The PDK used here is IHP SG13G2 with a modified .lib file: the timing, capacitance and power values were changed, while the .lef, .gds and wire RC files are unchanged. All results below are for the modified .lib, and differ from what the original PDK gives.

--- src/rtl/alluvial_seq_pkg.sv ---
// Shared types for the byte-serial ADD/SUB sequencer.
// Op codes are 32-bit encoded to match the request channel width.
package alluvial_pkg;

    localparam int BYTE_W = 8;

    typedef enum logic [31:0] {
        ADD = 32'd0,
        SUB = 32'd1
    } op_e;

    typedef enum logic [1:0] {
        IDLE = 2'd0,
        RUN  = 2'd1,
        DONE = 2'd2
    } seq_state_e;

endpackage

--- src/rtl/alluvial_seq_byte_adder.sv ---
// Single 8-bit adder slice with carry-in, shared across all bytes.
module alluvial_byte_adder
    import alluvial_pkg::*;
(
    input  logic [BYTE_W-1:0] a,
    input  logic [BYTE_W-1:0] b,
    input  logic              cin,
    output logic [BYTE_W-1:0] sum,
    output logic              cout
);

    assign {cout, sum} = {1'b0, a} + {1'b0, b} + {{BYTE_W{1'b0}}, cin};

endmodule

--- src/rtl/alluvial_seq.sv ---
// Byte-serial wide ADD/SUB controller around one 8-bit adder slice.
// Define ALLUVIAL_SEQ_PERF_EN to add the perf_ops handshake counter.
module alluvial_seq
    import alluvial_pkg::*;
#(
    parameter int BYTES = 4
) (
    input  logic                 clk,
    input  logic                 rst_n,
    input  logic                 req_valid,
    output logic                 req_ready,
    input  logic [31:0]          req_op,
    input  logic [8*BYTES-1:0]   req_a,
    input  logic [8*BYTES-1:0]   req_b,
    output logic                 rsp_valid,
    input  logic                 rsp_ready,
    output logic [8*BYTES-1:0]   rsp_result,
    output logic                 rsp_error
`ifdef ALLUVIAL_SEQ_PERF_EN
    ,
    output logic [15:0]          perf_ops
`endif
);

    localparam int W    = 8 * BYTES;
    localparam int IDXW = $clog2(BYTES);
    localparam logic [IDXW-1:0] LAST = IDXW'(BYTES - 1);

    seq_state_e      state_q, state_d;
    logic [W-1:0]    a_q, a_d;
    logic [W-1:0]    b_q, b_d;
    logic [W-1:0]    res_q, res_d;
    logic            err_q, err_d;
    logic [IDXW-1:0] idx_q, idx_d;
    logic            carry_q, carry_d;
    logic            sub_q, sub_d;

    logic [7:0]      slice_sum;
    logic            slice_cout;

    // Operands shift right each step, so the slice always sees byte 0.
    alluvial_byte_adder u_slice (
        .a    (a_q[7:0]),
        .b    (b_q[7:0]),
        .cin  (carry_q),
        .sum  (slice_sum),
        .cout (slice_cout)
    );

    always_comb begin
        state_d = state_q;
        a_d     = a_q;
        b_d     = b_q;
        res_d   = res_q;
        err_d   = err_q;
        idx_d   = idx_q;
        carry_d = carry_q;
        sub_d   = sub_q;
        unique case (state_q)
            IDLE: begin
                if (req_valid) begin
                    if (req_op == 32'(ADD)) begin
                        a_d     = req_a;
                        b_d     = req_b;
                        carry_d = 1'b0;
                        sub_d   = 1'b0;
                        idx_d   = '0;
                        state_d = RUN;
                    end else if (req_op == 32'(SUB)) begin
                        a_d     = req_a;
                        b_d     = ~req_b;
                        carry_d = 1'b1;
                        sub_d   = 1'b1;
                        idx_d   = '0;
                        state_d = RUN;
                    end else begin
                        res_d   = '0;
                        err_d   = 1'b1;
                        state_d = DONE;
                    end
                end
            end
            RUN: begin
                // Result fills from the top; after BYTES steps byte 0 sits at the bottom.
                a_d     = a_q >> 8;
                b_d     = b_q >> 8;
                res_d   = {slice_sum, res_q[W-1:8]};
                carry_d = slice_cout;
                idx_d   = idx_q + 1'b1;
                if (idx_q == LAST) begin
                    err_d   = sub_q ? ~slice_cout : slice_cout;
                    idx_d   = '0;
                    state_d = DONE;
                end
            end
            DONE: begin
                if (rsp_ready) begin
                    state_d = IDLE;
                end
            end
            default: state_d = IDLE;
        endcase
    end

    always_ff @(posedge clk) begin
        if (!rst_n) begin
            state_q <= IDLE;
            a_q     <= '0;
            b_q     <= '0;
            res_q   <= '0;
            err_q   <= 1'b0;
            idx_q   <= '0;
            carry_q <= 1'b0;
            sub_q   <= 1'b0;
        end else begin
            state_q <= state_d;
            a_q     <= a_d;
            b_q     <= b_d;
            res_q   <= res_d;
            err_q   <= err_d;
            idx_q   <= idx_d;
            carry_q <= carry_d;
            sub_q   <= sub_d;
        end
    end

    assign req_ready  = (state_q == IDLE);
    assign rsp_valid  = (state_q == DONE);
    assign rsp_result = res_q;
    assign rsp_error  = err_q;

`ifdef ALLUVIAL_SEQ_PERF_EN
    logic [15:0] perf_q, perf_d;

    always_comb begin
        perf_d = perf_q;
        if (rsp_valid && rsp_ready && perf_q != 16'hFFFF) begin
            perf_d = perf_q + 16'd1;
        end
    end

    always_ff @(posedge clk) begin
        if (!rst_n) begin
            perf_q <= '0;
        end else begin
            perf_q <= perf_d;
        end
    end

    assign perf_ops = perf_q;
`endif

endmodule

--- config.mk ---
export PLATFORM = ihp-sg13g2
export DESIGN_NAME = alluvial_seq
export DESIGN_NICKNAME = d
export VERILOG_FILES = /design/src/rtl/alluvial_seq_pkg.sv /design/src/rtl/alluvial_seq_byte_adder.sv /design/src/rtl/alluvial_seq.sv
export SDC_FILE = /design/constraint.sdc
export NUM_CORES = 1
export LEC_CHECK = 0
export BUFFER_PORTS_ARGS = -buffer_cell sg13g2_buf_2
export CAP_MARGIN = 20
export CORE_UTILIZATION = 51
export CTS_CLUSTER_SIZE = 5
export DETAILED_ROUTE_END_ITERATION = 8
export GPL_TIMING_DRIVEN = 0
export LIB_FILES = /design/modified/sg13g2_stdcell_typ_1p20V_25C.lib
export PLACE_DENSITY = 0.81
export SLEW_MARGIN = 30
export SYNTH_ARGS = -nofsm -noshare
export SYNTH_HDL_FRONTEND = slang
export SYNTH_SLANG_ARGS = --single-unit
--- constraint.sdc ---
create_clock -name clk -period 2.1 [get_ports clk]
set_input_delay 0.105 -clock clk [delete_from_list [all_inputs] [get_ports clk]]
set_output_delay 0.105 -clock clk [all_outputs]
set_load 0.02 [all_outputs]
--- ihp-sg13g2_excerpts/config.mk ---
# Some lines of ihp-sg13g2/config.mk
# A value set with ?= is a default, which the design's own settings replace.
export DONT_USE_CELLS += \
sg13g2_lgcp_1 \
sg13g2_sighold \
sg13g2_slgcp_1 \
sg13g2_dfrbp_2
export MIN_ROUTING_LAYER    ?= Metal2
export MAX_ROUTING_LAYER    ?= Metal5
--- ihp-sg13g2_excerpts/tech.lef ---
# Some lines of ihp-sg13g2/lef/sg13g2_tech.lef
LAYER Metal2
  TYPE ROUTING ;
  DIRECTION VERTICAL ;
  PITCH 0.48 ;
  WIDTH 0.20 ;
END Metal2
LAYER Metal3
  TYPE ROUTING ;
  DIRECTION HORIZONTAL ;
  PITCH 0.42 ;
  WIDTH 0.20 ;
END Metal3
LAYER Metal4
  TYPE ROUTING ;
  DIRECTION VERTICAL ;
  PITCH 0.48 ;
  WIDTH 0.20 ;
END Metal4
LAYER Metal5
  TYPE ROUTING ;
  DIRECTION HORIZONTAL ;
  PITCH 0.42 ;
  WIDTH 0.20 ;
END Metal5
# Some lines of ihp-sg13g2/lef/sg13g2_stdcell.lef
SITE CoreSite
  CLASS CORE ;
  SIZE 0.48 BY 3.78 ;
END CoreSite
--- ihp-sg13g2_excerpts/setRC.tcl ---
# Some lines of ihp-sg13g2/setRC.tcl
# Resistance in kohm and capacitance in pF, per um of wire. Final timing uses extracted values instead.
set_layer_rc -layer Metal2 -resistance 2.53519E-03 -capacitance 1.69121E-04
set_layer_rc -layer Metal3 -resistance 1.54329E-03 -capacitance 1.82832E-04
set_layer_rc -layer Metal4 -resistance 6.31424E-04 -capacitance 1.66454E-04
set_layer_rc -layer Metal5 -resistance 6.84051E-04 -capacitance 8.57431E-05
set_wire_rc -signal -resistance 2.07259E-03 -capacitance 1.73072E-04
set_wire_rc -clock -resistance 2.48603E-03 -capacitance 1.44812E-04
--- ihp-sg13g2_excerpts/modified/cells.lib ---
/* modified .lib: these are not the original PDK's values */
/* Excerpt of the modified library that the flow read. Cells: for some kinds of gate, the type with
   the most total area after synthesis (run 1). Some cells of the worst setup path after synthesis
   (run 1) are included. Delay tables are given for some arcs of that path, cut to the rows and
   columns near its slews and loads. Of an arc's conditions, only those that set its delay on the
   path are kept. Further tables are examples, with their first few index points only. Everything
   else is left out. */
/* /design/modified/sg13g2_stdcell_typ_1p20V_25C.lib (modified) */
library (sg13g2_stdcell_typ_1p20V_25C) {
  delay_model : table_lookup;
  capacitive_load_unit (1,pf);
  leakage_power_unit : "1pW";
  time_unit : "1ns";
  voltage_unit : "1V";
  input_threshold_pct_fall : 50;
  input_threshold_pct_rise : 50;
  nom_voltage : 1.2;
  output_threshold_pct_fall : 50;
  output_threshold_pct_rise : 50;
  slew_lower_threshold_pct_fall : 20;
  slew_lower_threshold_pct_rise : 20;
  slew_upper_threshold_pct_fall : 80;
  slew_upper_threshold_pct_rise : 80;
  power_lut_template (POWER_7x7ds1) {
    variable_1 : input_transition_time;
    variable_2 : total_output_net_capacitance;
  }
  lu_table_template (TIMING_DELAY_7x7ds1) {
    variable_1 : input_net_transition;
    variable_2 : total_output_net_capacitance;
  }
  power_lut_template (passive_POWER_7x1ds1) {
    variable_1 : input_transition_time;
  }
  cell (sg13g2_a221oi_1) {
    area : 14.5152;
    pin (Y) {
      direction : "output";
      function : "!((A1*A2)+(B1*B2)+C1)";
      max_capacitance : 0.3;
      timing () {
        related_pin : "B1";
        timing_sense : negative_unate;
        timing_type : combinational;
        when : "(A1 * !A2 * B2 * !C1)";
        cell_rise (TIMING_DELAY_7x7ds1) {
          index_1 ("0.0186, 0.0966");
          index_2 ("0.001, 0.0234");
          values ( \
            "0.0763485, 0.236986", \
            "0.097684, 0.26076" \
          );
        }
      }
    }
    pin (A1) {
      direction : "input";
      capacitance : 0.00240291;
      rise_capacitance : 0.00238241;
      fall_capacitance : 0.0024234;
    }
    pin (A2) {
      direction : "input";
      capacitance : 0.002432;
      rise_capacitance : 0.00247112;
      fall_capacitance : 0.00239289;
    }
    pin (B1) {
      direction : "input";
      capacitance : 0.00236887;
      rise_capacitance : 0.00236213;
      fall_capacitance : 0.00237561;
    }
    pin (B2) {
      direction : "input";
      capacitance : 0.00244668;
      rise_capacitance : 0.00249905;
      fall_capacitance : 0.00239431;
    }
    pin (C1) {
      direction : "input";
      capacitance : 0.00231328;
      rise_capacitance : 0.00237603;
      fall_capacitance : 0.00225053;
    }
  }
  cell (sg13g2_a22oi_1) {
    area : 10.8486;
    cell_leakage_power : 73.5985;
    pin (Y) {
      direction : "output";
      function : "!((A1*A2)+(B1*B2))";
      max_capacitance : 0.3;
      internal_power () {
        related_pin : "B2";
        rise_power (POWER_7x7ds1) {
          index_1 ("0.0186, 0.0966, 0.174");
          index_2 ("0.001, 0.0234, 0.039");
          values ( \
            "0.00219724, 0.00240472, 0.0023947", \
            "0.00197239, 0.00221272, 0.00226402", \
            "0.00201688, 0.00219624, 0.00218899" \
          );
        }
      }
    }
    pin (A1) {
      direction : "input";
      capacitance : 0.00251392;
      rise_capacitance : 0.00249526;
      fall_capacitance : 0.00253259;
    }
    pin (A2) {
      direction : "input";
      capacitance : 0.00250751;
      rise_capacitance : 0.00254912;
      fall_capacitance : 0.00246591;
    }
    pin (B1) {
      direction : "input";
      capacitance : 0.00246067;
      rise_capacitance : 0.00257179;
      fall_capacitance : 0.00234957;
    }
    pin (B2) {
      direction : "input";
      capacitance : 0.00244247;
      rise_capacitance : 0.00249382;
      fall_capacitance : 0.00239112;
    }
  }
  cell (sg13g2_and2_1) {
    area : 9.072;
    cell_leakage_power : 48.1635;
    pin (X) {
      direction : "output";
      function : "(A*B)";
      max_capacitance : 0.3;
    }
    pin (A) {
      direction : "input";
      capacitance : 0.00259341;
      rise_capacitance : 0.00259526;
      fall_capacitance : 0.00259155;
    }
    pin (B) {
      direction : "input";
      capacitance : 0.00258684;
      rise_capacitance : 0.00264129;
      fall_capacitance : 0.00253239;
    }
  }
  cell (sg13g2_and4_2) {
    area : 16.3296;
    pin (X) {
      direction : "output";
      function : "(A*B*C*D)";
      max_capacitance : 0.6;
      timing () {
        related_pin : "B";
        timing_sense : positive_unate;
        timing_type : combinational;
        cell_fall (TIMING_DELAY_7x7ds1) {
          index_1 ("0.0186, 0.0966, 0.174");
          index_2 ("0.001, 0.0468, 0.078");
          values ( \
            "0.0738902, 0.134291, 0.166691", \
            "0.11076, 0.171887, 0.20439", \
            "0.137203, 0.200266, 0.232975" \
          );
        }
      }
    }
    pin (A) {
      direction : "input";
      capacitance : 0.00242114;
      rise_capacitance : 0.00241225;
      fall_capacitance : 0.00243005;
    }
    pin (B) {
      direction : "input";
      capacitance : 0.00254243;
      rise_capacitance : 0.00258235;
      fall_capacitance : 0.00250252;
    }
    pin (C) {
      direction : "input";
      capacitance : 0.0025402;
      rise_capacitance : 0.00258957;
      fall_capacitance : 0.00249083;
    }
    pin (D) {
      direction : "input";
      capacitance : 0.00254704;
      rise_capacitance : 0.00260601;
      fall_capacitance : 0.00248808;
    }
  }
  cell (sg13g2_buf_1) {
    area : 7.2576;
    cell_leakage_power : 69.4997;
    pin (X) {
      direction : "output";
      function : "A";
      max_capacitance : 0.3;
    }
    pin (A) {
      direction : "input";
      capacitance : 0.00201442;
      rise_capacitance : 0.00204053;
      fall_capacitance : 0.0019883;
    }
  }
  cell (sg13g2_buf_2) {
    area : 9.072;
    pin (X) {
      direction : "output";
      function : "A";
      max_capacitance : 0.6;
      timing () {
        related_pin : "A";
        timing_sense : positive_unate;
        timing_type : combinational;
        cell_rise (TIMING_DELAY_7x7ds1) {
          index_1 ("0.0186, 0.0966");
          index_2 ("0.001, 0.0468, 0.078");
          values ( \
            "0.0386871, 0.0870794, 0.117277", \
            "0.0645208, 0.113659, 0.143824" \
          );
        }
      }
    }
    pin (A) {
      direction : "input";
      capacitance : 0.00233114;
      rise_capacitance : 0.00237007;
      fall_capacitance : 0.00229221;
    }
  }
  cell (sg13g2_dfrbpq_1) {
    area : 48.9888;
    cell_leakage_power : 270.573;
    pin (Q) {
      direction : "output";
      function : "IQ";
      max_capacitance : 0.3;
      timing () {
        related_pin : "CLK";
        timing_sense : non_unate;
        timing_type : rising_edge;
        cell_rise (TIMING_DELAY_7x7ds1) {
          index_1 ("0.0186, 0.0966");
          index_2 ("0.001, 0.0234");
          values ( \
            "0.123486, 0.175029", \
            "0.153168, 0.205165" \
          );
        }
      }
    }
    pin (CLK) {
      direction : "input";
      capacitance : 0.00191108;
      rise_capacitance : 0.00204885;
      fall_capacitance : 0.00175034;
      internal_power () {
        rise_power (passive_POWER_7x1ds1) {
          index_1 ("0.0186, 0.0966");
          values ( \
            "0.0123724, 0.0119398" \
          );
        }
      }
    }
    pin (D) {
      direction : "input";
      capacitance : 0.000979538;
      rise_capacitance : 0.000972576;
      fall_capacitance : 0.000986507;
    }
    pin (RESET_B) {
      direction : "input";
      capacitance : 0.0035098;
      rise_capacitance : 0.00351665;
      fall_capacitance : 0.00350408;
    }
    ff (IQ,IQN) {
      clear : "RESET_B'";
      clocked_on : "CLK";
      next_state : "D";
    }
  }
  cell (sg13g2_inv_1) {
    area : 5.4432;
    cell_leakage_power : 23.9412;
    pin (Y) {
      direction : "output";
      function : "!(A)";
      max_capacitance : 0.3;
      timing () {
        related_pin : "A";
        timing_sense : negative_unate;
        timing_type : combinational;
        cell_rise (TIMING_DELAY_7x7ds1) {
          index_1 ("0.0186, 0.0966");
          index_2 ("0.001, 0.0234");
          values ( \
            "0.0119275, 0.0492402", \
            "0.0231034, 0.0738798" \
          );
        }
      }
    }
    pin (A) {
      direction : "input";
      capacitance : 0.00286745;
      rise_capacitance : 0.0029192;
      fall_capacitance : 0.00281571;
    }
  }
  cell (sg13g2_nand2_1) {
    area : 7.2576;
    cell_leakage_power : 58.4968;
    pin (Y) {
      direction : "output";
      function : "!(A*B)";
      max_capacitance : 0.3;
    }
    pin (A) {
      direction : "input";
      capacitance : 0.00213559;
      rise_capacitance : 0.00216645;
      fall_capacitance : 0.00210472;
    }
    pin (B) {
      direction : "input";
      capacitance : 0.00220381;
      rise_capacitance : 0.00229106;
      fall_capacitance : 0.00211655;
    }
  }
  cell (sg13g2_nand4_1) {
    area : 10.8864;
    pin (Y) {
      direction : "output";
      function : "!(A*B*C*D)";
      max_capacitance : 0.3;
      timing () {
        related_pin : "C";
        timing_sense : negative_unate;
        timing_type : combinational;
        cell_fall (TIMING_DELAY_7x7ds1) {
          index_1 ("0.0966, 0.174");
          index_2 ("0.001, 0.0234, 0.039");
          values ( \
            "0.089114, 0.244037, 0.348522", \
            "0.104349, 0.266195, 0.37127" \
          );
        }
      }
    }
    pin (A) {
      direction : "input";
      capacitance : 0.00212456;
      rise_capacitance : 0.00214783;
      fall_capacitance : 0.00210129;
    }
    pin (B) {
      direction : "input";
      capacitance : 0.00222765;
      rise_capacitance : 0.00229917;
      fall_capacitance : 0.00215613;
    }
    pin (C) {
      direction : "input";
      capacitance : 0.00224151;
      rise_capacitance : 0.00232243;
      fall_capacitance : 0.00216059;
    }
    pin (D) {
      direction : "input";
      capacitance : 0.00221951;
      rise_capacitance : 0.00230974;
      fall_capacitance : 0.00212929;
    }
  }
  cell (sg13g2_nor2_1) {
    area : 7.2576;
    cell_leakage_power : 33.1694;
    pin (Y) {
      direction : "output";
      function : "!(A+B)";
      max_capacitance : 0.3;
      timing () {
        related_pin : "A";
        timing_sense : negative_unate;
        timing_type : combinational;
        cell_rise (TIMING_DELAY_7x7ds1) {
          index_1 ("0.0186, 0.0966");
          index_2 ("0.001, 0.0234");
          values ( \
            "0.0285246, 0.117584", \
            "0.0446152, 0.138747" \
          );
        }
      }
      internal_power () {
        related_pin : "B";
        rise_power (POWER_7x7ds1) {
          index_1 ("0.0186, 0.0966, 0.174");
          index_2 ("0.001, 0.0234, 0.039");
          values ( \
            "0.00283408, 0.00336417, 0.00336735", \
            "0.00272824, 0.0030428, 0.00308786", \
            "0.00292375, 0.00301473, 0.00303889" \
          );
        }
      }
    }
    pin (A) {
      direction : "input";
      capacitance : 0.00279743;
      rise_capacitance : 0.00277121;
      fall_capacitance : 0.00282365;
    }
    pin (B) {
      direction : "input";
      capacitance : 0.00268554;
      rise_capacitance : 0.00275335;
      fall_capacitance : 0.00261771;
    }
  }
  cell (sg13g2_o21ai_1) {
    area : 9.072;
    cell_leakage_power : 46.8568;
    pin (Y) {
      direction : "output";
      function : "!((A1+A2)*B1)";
      max_capacitance : 0.3;
      timing () {
        related_pin : "A1";
        timing_sense : negative_unate;
        timing_type : combinational;
        cell_rise (TIMING_DELAY_7x7ds1) {
          index_1 ("0.0186, 0.0966");
          index_2 ("0.001, 0.0234");
          values ( \
            "0.0601573, 0.201264", \
            "0.0858135, 0.230429" \
          );
        }
      }
    }
    pin (A1) {
      direction : "input";
      capacitance : 0.00343898;
      rise_capacitance : 0.00353346;
      fall_capacitance : 0.0033445;
    }
    pin (A2) {
      direction : "input";
      capacitance : 0.00340741;
      rise_capacitance : 0.00359809;
      fall_capacitance : 0.00321673;
    }
    pin (B1) {
      direction : "input";
      capacitance : 0.00327382;
      rise_capacitance : 0.00336561;
      fall_capacitance : 0.00318203;
    }
  }
  cell (sg13g2_or3_1) {
    area : 12.7008;
    cell_leakage_power : 56.0846;
    pin (X) {
      direction : "output";
      function : "(A+B+C)";
      max_capacitance : 0.3;
      timing () {
        related_pin : "A";
        timing_sense : positive_unate;
        timing_type : combinational;
        cell_rise (TIMING_DELAY_7x7ds1) {
          index_1 ("0.0186, 0.0966");
          index_2 ("0.001, 0.0234, 0.039");
          values ( \
            "0.0477717, 0.0978258, 0.130171", \
            "0.0780271, 0.128373, 0.160689" \
          );
        }
      }
    }
    pin (A) {
      direction : "input";
      capacitance : 0.00181596;
      rise_capacitance : 0.00182337;
      fall_capacitance : 0.00180856;
    }
    pin (B) {
      direction : "input";
      capacitance : 0.00176934;
      rise_capacitance : 0.00179507;
      fall_capacitance : 0.00174362;
    }
    pin (C) {
      direction : "input";
      capacitance : 0.00168216;
      rise_capacitance : 0.00174957;
      fall_capacitance : 0.00161475;
    }
  }
  cell (sg13g2_tiehi) {
    area : 7.2576;
    cell_leakage_power : 38.3236;
    pin (L_HI) {
      direction : "output";
      function : "1";
    }
  }
  cell (sg13g2_xor2_1) {
    area : 14.5152;
    cell_leakage_power : 97.953;
    pin (X) {
      direction : "output";
      function : "(A^B)";
      max_capacitance : 0.3;
      timing () {
        related_pin : "B";
        timing_sense : positive_unate;
        timing_type : combinational;
        when : "!A";
        cell_fall (TIMING_DELAY_7x7ds1) {
          index_1 ("0.0186, 0.0966");
          index_2 ("0.001, 0.0234");
          values ( \
            "0.0793452, 0.139038", \
            "0.109934, 0.171043" \
          );
        }
      }
    }
    pin (A) {
      direction : "input";
      capacitance : 0.00436641;
      rise_capacitance : 0.00441837;
      fall_capacitance : 0.00431443;
    }
    pin (B) {
      direction : "input";
      capacitance : 0.00390306;
      rise_capacitance : 0.00396475;
      fall_capacitance : 0.00384138;
    }
  }
}
(results with the modified .lib)
**The excerpt's cells in the synthesized netlist (run 1)**

Instances and area:

| library cell | number | area (um^2) |
|---|---|---|
| dfrbpq_1 | 103 | 5,045.8 |
| a22oi_1 | 70 | 759.4 |
| nor2_1 | 87 | 631.4 |
| nand2_1 | 59 | 428.2 |
| xor2_1 | 29 | 420.9 |
| buf_1 | 48 | 348.4 |
| o21ai_1 | 33 | 299.4 |
| and2_1 | 10 | 90.7 |
| buf_2 | 7 | 63.5 |
| inv_1 | 10 | 54.4 |
| nand4_1 | 4 | 43.5 |
| or3_1 | 3 | 38.1 |
| a221oi_1 | 2 | 29.0 |
| and4_2 | 1 | 16.3 |
| tiehi | 1 | 7.3 |
| other types (12) | 135 | 1,357.2 |
| total | 602 | 9,633.6 |

**Slew, load and delay along the worst setup path after synthesis (run 1)**

Ideal clock, no wire load.

- Path type: reg2reg
- Clock arrival at the launching flip-flop: 0.0000 ns

Arcs:

| library cell | pins | transitions | input slew (ns) | fanout | output load (pF) | cell delay (ns) | arrival at the output (ns) |
|---|---|---|---|---|---|---|---|
| dfrbpq_1 | CLK->Q | rise->rise | 0.0000 | 4 | 0.0118 | 0.1412 | 0.1412 |
| nand2_2 | B->Y | rise->fall | 0.0463 | 3 | 0.0073 | 0.0478 | 0.1890 |
| and3_1 | C->X | fall->fall | 0.0333 | 1 | 0.0033 | 0.0751 | 0.2641 |
| o21ai_1 | A1->Y | fall->rise | 0.0217 | 5 | 0.0119 | 0.1300 | 0.3941 |
| nand4_1 | C->Y | rise->fall | 0.1394 | 1 | 0.0022 | 0.1057 | 0.4998 |
| nand3_1 | B->Y | fall->rise | 0.0614 | 1 | 0.0024 | 0.0417 | 0.5415 |
| buf_2 | A->X | rise->rise | 0.0300 | 4 | 0.0135 | 0.0557 | 0.5972 |
| o21ai_1 | B1->Y | rise->fall | 0.0274 | 1 | 0.0025 | 0.0354 | 0.6326 |
| and4_2 | B->X | fall->fall | 0.0326 | 2 | 0.0071 | 0.0885 | 0.7211 |
| xor2_1 | B->X | fall->fall | 0.0274 | 1 | 0.0024 | 0.0865 | 0.8076 |
| a221oi_1 | B1->Y | fall->rise | 0.0396 | 1 | 0.0010 | 0.0819 | 0.8895 |

- Arrival: 0.8895 ns
- Required time: 1.9967 ns
- Setup slack: 1.1072 ns

(results with the modified .lib)
==> results of run 1 <==
==> layer usage <==
layer,track usage,vias to the layer above
Metal1,-,2653
Metal2,0.276,2304
Metal3,0.149,200
Metal4,0.00382,0
Metal5,0,-
==> kinds of logic (layout without fill, tap and decap cells) <==
| logic type | after synthesis | count (layout) |
|---|---|---|
| xor+xnor | 47 | 47 |
| other cells | 1 | 103 |
| compound gates | 145 | 145 |
| buf+inv | 65 | 269 |
| flops | 103 | 103 |
| simple gates | 241 | 241 |
==> where the power goes <==
part | switching [mW] | internal [mW]
Clock | 0.401 | 0.704
Combinational | 0.0867 | 0.0854
Sequential | 0.000651 | 2.98
Total | 0.488 | 3.77
==> cell usage after synthesis <==
cell type,number,area (sq um)
nor2b_1,25,227
buf_1,48,348
a21oi_1,39,354
nor3_1,33,299
nand2_1,59,428
xnor2_1,18,261
nand4_1,4,43.5
a22oi_1,70,759
or3_1,3,38.1
o21ai_1,33,299
dfrbpq_1,103,5050
a221oi_1,2,29.0
inv_1,10,54.4
nand2_2,2,21.8
xor2_1,29,421
and2_1,10,90.7
nor2_1,87,631
nand3_1,1,9.07
or2_1,1,9.07
tiehi,1,7.26
nand2b_1,3,27.2
and4_2,1,16.3
nand3b_1,1,12.7
nor4_1,9,98.0
and3_1,2,25.4
a21o_1,1,12.7
buf_2,7,63.5
==> critical path: stages <==
cell and delay [ns]:
buf_2 0.04, nor4_1 0.13, nand4_1 0.16, nor2_1 0.12, nand2_1 0.08, nor3_1 0.13, buf_2 0.09, buf_1 0.11
buf_2 0.08, buf_1 0.10, a22oi_1 0.09, a21oi_1 0.07
==> stage by stage <==
stage,hold slack (ns),setup WS (ns),instances
floorplan,0.178,1.11,704
global placement,0.211,0.982,838
detailed placement,0.212,0.744,881
CTS,0.00978,0.931,907
global route,0.000439,0.797,908
finish,0.0233,0.902,908
==> flip-flops by register name, indices dropped and copies added (netlist names) <==
register and flops:
idx_q 2, b_q 32, a_q 32, rsp_result 32, rsp_error 1, state_q 2
sub_q 1, carry_q 1
==> worst paths after layout <==
| check | from | to | slack, ns | cells after the start |
|---|---|---|---|---|
| hold / removal | req_a[24] | a_q[24]$_SDFFE_PN0P_ | 0.02 | 3 |
| hold reg to reg | b_q[23]$_SDFFE_PN0P_ | b_q[23]$_SDFFE_PN0P_ | 0.22 | 2 |
| setup / recovery | req_op[29] | a_q[16]$_SDFFE_PN0P_ | 0.90 | 12 |
| setup reg to reg | a_q[1]$_SDFFE_PN0P_ | rsp_error$_SDFFE_PN0P_ | 0.91 | 10 |
==> layout make-up <==
class                   instances  area (sq um)  share of cell area
plain buffers                  55           412              0.0333
clock buffers                  26           457              0.0370
inverters                      10          54.4             0.00440
multi-input cells             433          4120               0.333
flip-flops and latches        103          5050               0.408
tie cells                     103           748              0.0604
repair buffers                178          1530               0.124
==> cells in the final DEF (no fill, tap or decap) <==
| cell | Yosys | routed |
|---|---|---|
| tiehi | 1 | 103 |
| a21o_1 | 1 | 1 |
| nand3b_1 | 1 | 1 |
| nand4_1 | 4 | 4 |
| nor4_1 | 9 | 9 |
| or2_1 | 1 | 1 |
| buf_4 | 0 | 1 |
| nor2_1 | 87 | 87 |
| a22oi_1 | 70 | 70 |
| nor3_1 | 33 | 33 |
| or3_1 | 3 | 3 |
| o21ai_1 | 33 | 33 |
| nand2_2 | 2 | 2 |
| nand2b_1 | 3 | 3 |
| and3_1 | 2 | 2 |
| and2_1 | 10 | 10 |
| dfrbpq_1 | 103 | 103 |
| nand2_1 | 59 | 59 |
| buf_1 | 48 | 101 |
| a221oi_1 | 2 | 2 |
| nand3_1 | 1 | 1 |
| a21oi_1 | 39 | 39 |
| inv_1 | 10 | 10 |
| nor2b_1 | 25 | 25 |
| buf_8 | 0 | 16 |
| xnor2_1 | 18 | 18 |
| and4_2 | 1 | 1 |
| xor2_1 | 29 | 29 |
| buf_2 | 7 | 141 |
==> flow_summary.yaml, run 1 <==
drt:
  metal3_length_mm: 9.15
  wl_per_cell_um: 24.9
  drt-initial-drc-count: 331
  antenna_left: 0
  viasPerCell: 5.68
  drc: 0
  drt_first_pass_iters: 4
  routed.top_layer: "Metal4"
  wirelength_mm: 22.6
  vias: 5157
  route.metal4.wl_mm: 1.35
  wl_metal2_mm: 12.1
sta:
  rsz0062_at_grt: "false"
  finalHoldViolCount: 0
  clock_skew_ns: 0.00242
  period_needed_ns: 1.20
  max_freq_mhz: 835
  fin_crit_sh: 0.570
  drv_fanout: 1
  tightest_slew_ns: 0.182
  drv_slew: 0
  finalSetupTns_ns: 0
  finalSetupViolations: 0
  max_slew_margin: 0.927
synth:
  ys_types: 27
  syn-instance-count: 602
  synth_xor_area_frac: 0.0708
  synthSimpleGateAreaFrac: 0.205
  synth_seq_cells: 103
  yosysWarningCount: 1
  synth_compound_area_frac: 0.151
  syn_area_sq_um: 9640
  synth_comb_area_leader: "simple AND/OR/NAND/NOR gates"
  muxShareOfSynthArea: 0
  synth_seq_area_share: 0.524
  syn_area_per_cell_sq_um: 16.0
worst_setup_path:
  worstPathArrival_ns: 1.31
  critPathCaptureType: "flop"
  required_ns: 2.21
  critPathKind: "input port to flop"
  cp-start-kind: "input port"
  cp_max_fo: 8
floorplan:
  dieArea_sq_um: 29700
  io_pins: 135
  taps: 0
  die_w_um: 172
  rows: 35
  coreArea_sq_um: 18100
  dieHeight_um: 172
  initial_core_util: 0.532
cells_and_area:
  syn_to_final_growth_pct: 28.4
  antenna_cells: 0
  utilization: 0.683
  drive_gt1_frac: 0.177
  finalNetCount: 1001
  stdcell_area_sq_um: 12400
  n_fill_cell: 901
clock_tree:
  clk_path_buf_depth: 2
  post_cts.repair.setup_buffers: 0
  clk_latency_ns: 0.21
  cts.clk_slew.worst_paths_ns: 0.02
  htree_levels: 4
  cts.sinks: 103
  ctsHoldBuffers: 0
  ctsResizeCount: 0
  cts_root_buf: "buf_4"
  numCtsBuffers: 17
  cts_tree: "done"
flow_run:
  drv_cap: 0
grt:
  antenna_found_initial: 0
  grt_max_degree: 17
  grt_pass1_wl_mm: 34.7
  overflow: 0
  grt_pass1_vias: 5205
  grt_usage: 0.104
pwr:
  leakagePower_nw: 261
  vdd_ir_drop_max_mv: 6.01
  p_total_mw: 4.26
  power.density_nw_per_um2: 345
place:
  gp_congestion: 0.543
  portBuffers: 134
  post_dp_cell_area_sq_um: 11900
  hpwlAfterDp_mm: 18.5
outcome:
  status: "finished, violations left"
  violations: "fanout limit"
worst_hold_path:
  hold_class: "input port to flop"
Power figures use the tool's default switching activity.
==> inputs of run 2 (changes only) <==
CORE_UTILIZATION = 49   (was 51)
PLACE_DENSITY = 0.82   (was 0.81)
clock period = 1.07 ns   (was 2.1 ns; I/O delays follow)
(results with the modified .lib)
==> flow_summary.yaml, run 2 (synthesis gave the netlist of run 1 again) <==
sta:
  drv_slew: 0
  rsz0062_at_grt: "true"
  finalHoldViolCount: 0
  drv_fanout: 1
  period_needed_ns: 1.15
  clock_skew_ns: 0.00462
  fin_crit_sh: 1.08
  tightest_slew_ns: 0.162
  max_slew_margin: 0.935
  finalSetupViolations: 3
  max_freq_mhz: 869
  layout_setup_ws_ns: -0.0807
flow_run:
  drv_cap: 0
floorplan:
  taps: 0
  dieHeight_um: 175
  io_pins: 135
  initial_core_util: 0.507
  dieArea_sq_um: 30700
  die_w_um: 175
  coreArea_sq_um: 19000
  rows: 36
clock_tree:
  clk_path_buf_depth: 2
  cts_tree: "done"
  cts.sinks: 103
  clk_latency_ns: 0.18
  cts.clk_slew.worst_paths_ns: 0.02
  htree_levels: 4
  numCtsBuffers: 17
  cts_root_buf: "buf_8"
cells_and_area:
  antenna_cells: 0
  mostFrequentLayoutCells: "147 x buf_2, 111 x buf_1, 103 x tiehi, 96 x dfrbpq_1, 83 x nor2_1"
  n_fill_cell: 906
  final_common_cell: "buf_2"
  drive_gt1_frac: 0.198
  ff_latch_area_sq_um: 5060
  finalNetCount: 1023
  utilization: 0.684
  syn_to_final_growth_pct: 35.0
  multiInputGateArea_sq_um: 4150
pwr:
  combPwrFrac: 0.035
  internal_power_mw: 8.68
  p_seq_frac: 0.597
  p_sw_mw: 1.14
  p_sw_frac: 0.116
  leakagePower_nw: 283
  p_total_mw: 9.82
  pwr-share-clk: 0.367
  vdd_ir_drop_max_mv: 12.5
  power.density_nw_per_um2: 755
grt:
  overflow: 0
  grt_usage: 0.0993
  antenna_found_initial: 0
  grt_pass1_vias: 5190
  grt_pass1_wl_mm: 34.6
  grt_max_degree: 17
drt:
  antenna_left: 0
  wl_per_cell_um: 24.1
  viasPerCell: 5.55
  drc: 0
  wirelength_mm: 22.4
  route.metal4.wl_mm: 1.24
  drt_first_pass_iters: 4
  drt-initial-drc-count: 279
  vias: 5166
  metal3_length_mm: 9.13
  wl_metal2_mm: 11.9
worst_setup_path:
  worstPathArrival_ns: 1.22
  cp_max_fo: 4
  rr_startpoint: "a_q[0]$_SDFFE_PN0P_"
  startpoint: "a_q[0]$_SDFFE_PN0P_"
  critPathKind: "flop to flop"
  cp-start-kind: "flop"
  required_ns: 1.13
  critPathCaptureType: "flop"
worst_hold_path:
  hold_start: "req_a[28]"
  hold_class: "input port to flop"
outcome:
  status: "finished, violations left"
  violations: "fanout limit, setup timing"
place:
  portBuffers: 134
  gp_congestion: 0.545
  hpwlAfterDp_mm: 17.4
## run 2: cell types whose count changed in the layout (fill, tap and decap cells not counted), moves of 3 or more
cell,delta
nor2_2,+4
buf_2,+6
buf_1,+10
nor2_1,-4
dfrbpq_2,+7
a21oi_2,+3
buf_8,-14
buf_16,+16
a21oi_1,-3
dlygate4sd3_1,+5
dfrbpq_1,-7
## run 2: metrics by stage
step	worst slack (ns)	instance area [sq um]	hold WS, ns	std cells	setup TNS (ns)
2_1_floorplan	0.0772	10400	0.126	704	0
3_3_place_gp	-0.0656	11600	0.177	838	-0.0941
3_5_place_dp	-0.161	11900	0.178	882	-5.62
4_1_cts	-0.0196	12900	0.00738	929	-0.0235
5_1_grt	-0.165	13000	0.0211	930	-1.39
6_report	-0.0807	13000	0.0232	930	-0.138
## run 2: final timing paths
check	to	depth (start not counted)	slack (ns)
worst min register to register	b_q[10]$_SDFFE_PN0P_	2	0.22
worst max-delay path	rsp_error$_SDFFE_PN0P_	11	-0.08
worst max register to register	rsp_error$_SDFFE_PN0P_	11	-0.08
worst min-delay path	a_q[28]$_SDFFE_PN0P_	5	0.02
## run 2: final cells by class
class                      count  area share
sequential                   103       0.389
inverter                      10     0.00418
multi-input combinational    433       0.319
tie                          103      0.0575
buffer                        54      0.0311
clock buffer                  26      0.0626
timing repair buffer         201       0.136
## run 2: repair_timing
action,in CTS,in global routing
gates resized for setup,7,16
setup buffers,16,7
pin swaps,9,12
endpoints found under the setup margin,2,48
hold endpoints to repair,5,0
hold buffers,5,0
## run 2: power by group through the flow
stage	sequential, mW	combinational, mW	clock, mW
5_1_grt	5.86	0.384	3.81
3_3_place_gp	5.90	0.304	0
2_1_floorplan	5.90	0.127	0
6_report	5.87	0.348	3.61
4_1_cts	5.87	0.338	3.65
3_5_place_dp	5.90	0.324	0
## run 2: routing by layer
layer,vias to the layer above,part of all wire,GRT usage
Metal5,-,0.0026,0
Metal4,5,0.056,0.00177
Metal3,194,0.41,0.144
Metal2,2269,0.53,0.265
Metal1,2698,-,-
## run 2: critical path, stage by stage, from the launching register on
cell and delay (ns):
dfrbpq_2 0.16, a21oi_2 0.06, or3_1 0.08, buf_1 0.06, o21ai_1 0.04, buf_2 0.06, nand4_1 0.03, nand3_1 0.11
o21ai_1 0.06, and4_2 0.18, xor2_1 0.07, a221oi_1 0.13
==> inputs of run 3 (changes only) <==
SKIP_CTS_REPAIR_TIMING = 1   (was default)
(results with the modified .lib)
==> flow_summary.yaml, run 3 (synthesis gave the netlist of run 1 again) <==
outcome:
  status: "finished, violations left"
  violations: "hold timing, fanout limit, setup timing"
sta:
  period_needed_ns: 1.15
  max_slew_margin: 0.937
  worst_hold_slack_ns: -0.00267
  fin_crit_sh: 1.08
  max_freq_mhz: 866
  finalSetupViolations: 2
  finalHoldViolCount: 3
  layout_setup_ws_ns: -0.0844
  rsz0062_at_grt: "true"
  finalSetupTns_ns: -0.135
  clock_skew_ns: 0.00801
  tightest_slew_ns: 0.158
  drv_fanout: 1
  drv_slew: 0
clock_tree:
  cts.clk_slew.worst_paths_ns: 0.02
  clk_latency_ns: 0.19
  cts.sinks: 103
  clk_path_buf_depth: 2
  cts_root_buf: "buf_8"
  htree_levels: 4
  numCtsBuffers: 17
  cts_tree: "done"
drt:
  drt-initial-drc-count: 331
  vias: 5125
  wl_per_cell_um: 24.0
  viasPerCell: 5.53
  antenna_left: 0
  drt_first_pass_iters: 4
  drc: 0
  wirelength_mm: 22.2
grt:
  grt_pass1_wl_mm: 33.9
  grt_max_degree: 17
  grt_usage: 0.0973
  antenna_found_initial: 0
  grtUsagemetal3: 0.142
  metal4_usage: 0.000295
  grt_pass1_vias: 5122
  top_usage_layer: "Metal2"
  overflow: 0
  grtUsagemetal2: 0.260
place:
  portBuffers: 134
  gp_congestion: 0.545
  hpwlAfterDp_mm: 17.4
worst_hold_path:
  hold_class: "input port to flop"
  hold_start: "req_a[26]"
worst_setup_path:
  cp_max_fo: 4
  ff2ff_path_depth: 18
  worstPathArrival_ns: 1.25
  critPathKind: "flop to flop"
  rr_startpoint: "b_q[1]$_SDFFE_PN0P_"
  cp-start-kind: "flop"
  endpoint: "rsp_result[27]$_SDFFE_PN0P_"
  timing.rr.end: "rsp_result[27]$_SDFFE_PN0P_"
  startpoint: "b_q[1]$_SDFFE_PN0P_"
  rrSetupSlack_ns: -0.08
  critPathCaptureType: "flop"
  required_ns: 1.16
floorplan:
  die_w_um: 175
  taps: 0
  rows: 36
  dieArea_sq_um: 30700
  initial_core_util: 0.507
  coreArea_sq_um: 19000
  dieHeight_um: 175
  io_pins: 135
pwr:
  leakagePower_nw: 284
  power.density_nw_per_um2: 760
  vdd_ir_drop_max_mv: 12.6
  p_total_mw: 9.83
cells_and_area:
  mostFrequentLayoutCells: "152 x buf_2, 107 x buf_1, 103 x tiehi, 97 x dfrbpq_1, 86 x nor2_1"
  n_fill_cell: 924
  drive_gt1_frac: 0.198
  antenna_cells: 0
  finalNetCount: 1019
  final_common_cell: "buf_2"
  syn_to_final_growth_pct: 34.1
flow_run:
  drv_cap: 0
[run 3: changes by cell type in the layout (fill, tap and decap cells not counted)]
cell and change:
dfrbpq_1 +1, nor3_1 -1, nor3_2 +1, dlygate4sd3_1 -4
buf_1 -4, nand2_2 -1, nor2_1 +3, a21oi_1 +1
a21oi_2 -1, nor2_2 -3, dfrbpq_2 -1, buf_8 -1
buf_2 +5, nand2_1 +1
[run 3: metrics by stage]
| stage | cell area, sq um | std cells | utilization | setup slack [ns] | hold WS (ns) |
|---|---|---|---|---|---|
| finish | 12900 | 926 | 0.680 | -0.0844 | -0.00267 |
| global placement | 11600 | 838 | 0.610 | -0.0656 | 0.177 |
| CTS | 12700 | 908 | 0.670 | -0.122 | -0.0230 |
| global route | 12900 | 926 | 0.680 | -0.159 | 0.000298 |
| detailed placement | 11900 | 882 | 0.627 | -0.161 | 0.178 |
| floorplan | 10400 | 704 | - | 0.0772 | 0.126 |
[run 3: per-layer routing]
metal   share of wire  wire [um]
Metal5       0.000045          1
Metal3           0.41       9200
Metal2           0.55      12200
Metal4          0.039        868
[run 3: how the worst min path moves through the flow]
stage                     slack (ns)  cells after the start                    to
final                         -0.003                      3  a_q[26]$_SDFFE_PN0P_
after global routing          0.0003                      3  a_q[24]$_SDFFE_PN0P_
after CTS                      -0.02                      2  carry_q$_SDFFE_PN0P_
after detailed placement        0.18                      2  carry_q$_SDFFE_PN0P_
after global placement          0.18                      2  carry_q$_SDFFE_PN0P_
after floorplan                 0.13                      1  carry_q$_SDFFE_PN0P_
[run 3: area by class of cell]
cell class | count | area [sq um] | area share
Inverter | 10 | 54.4 | 0.00421
Multi-Input combinational cell | 433 | 4140 | 0.320
Clock buffer | 26 | 815 | 0.0631
Tie cell | 103 | 748 | 0.0579
Buffer | 54 | 405 | 0.0313
Sequential cell | 103 | 5060 | 0.391
Timing Repair Buffer | 197 | 1700 | 0.132
[run 3: critical path, stage by stage (launching register included)]
cell      delay [ns]
dfrbpq_2        0.15
nand2_2         0.04
buf_1           0.05
buf_1           0.04
buf_1           0.04
buf_1           0.05
buf_1           0.04
buf_1           0.05
buf_1           0.04
buf_1           0.04
buf_1           0.04
buf_1           0.04
buf_1           0.05
and2_2          0.10
nand2_1         0.05
a21oi_2         0.06
xnor2_1         0.09
a22oi_1         0.05
nor2_1          0.03
[run 3: power by group]
| part | internal, mW | switching [mW] | total, mW |
|---|---|---|---|
| registers | 5.87 | 0.00130 | 5.87 |
| logic | 0.170 | 0.167 | 0.337 |
| clock network | 2.64 | 0.986 | 3.62 |
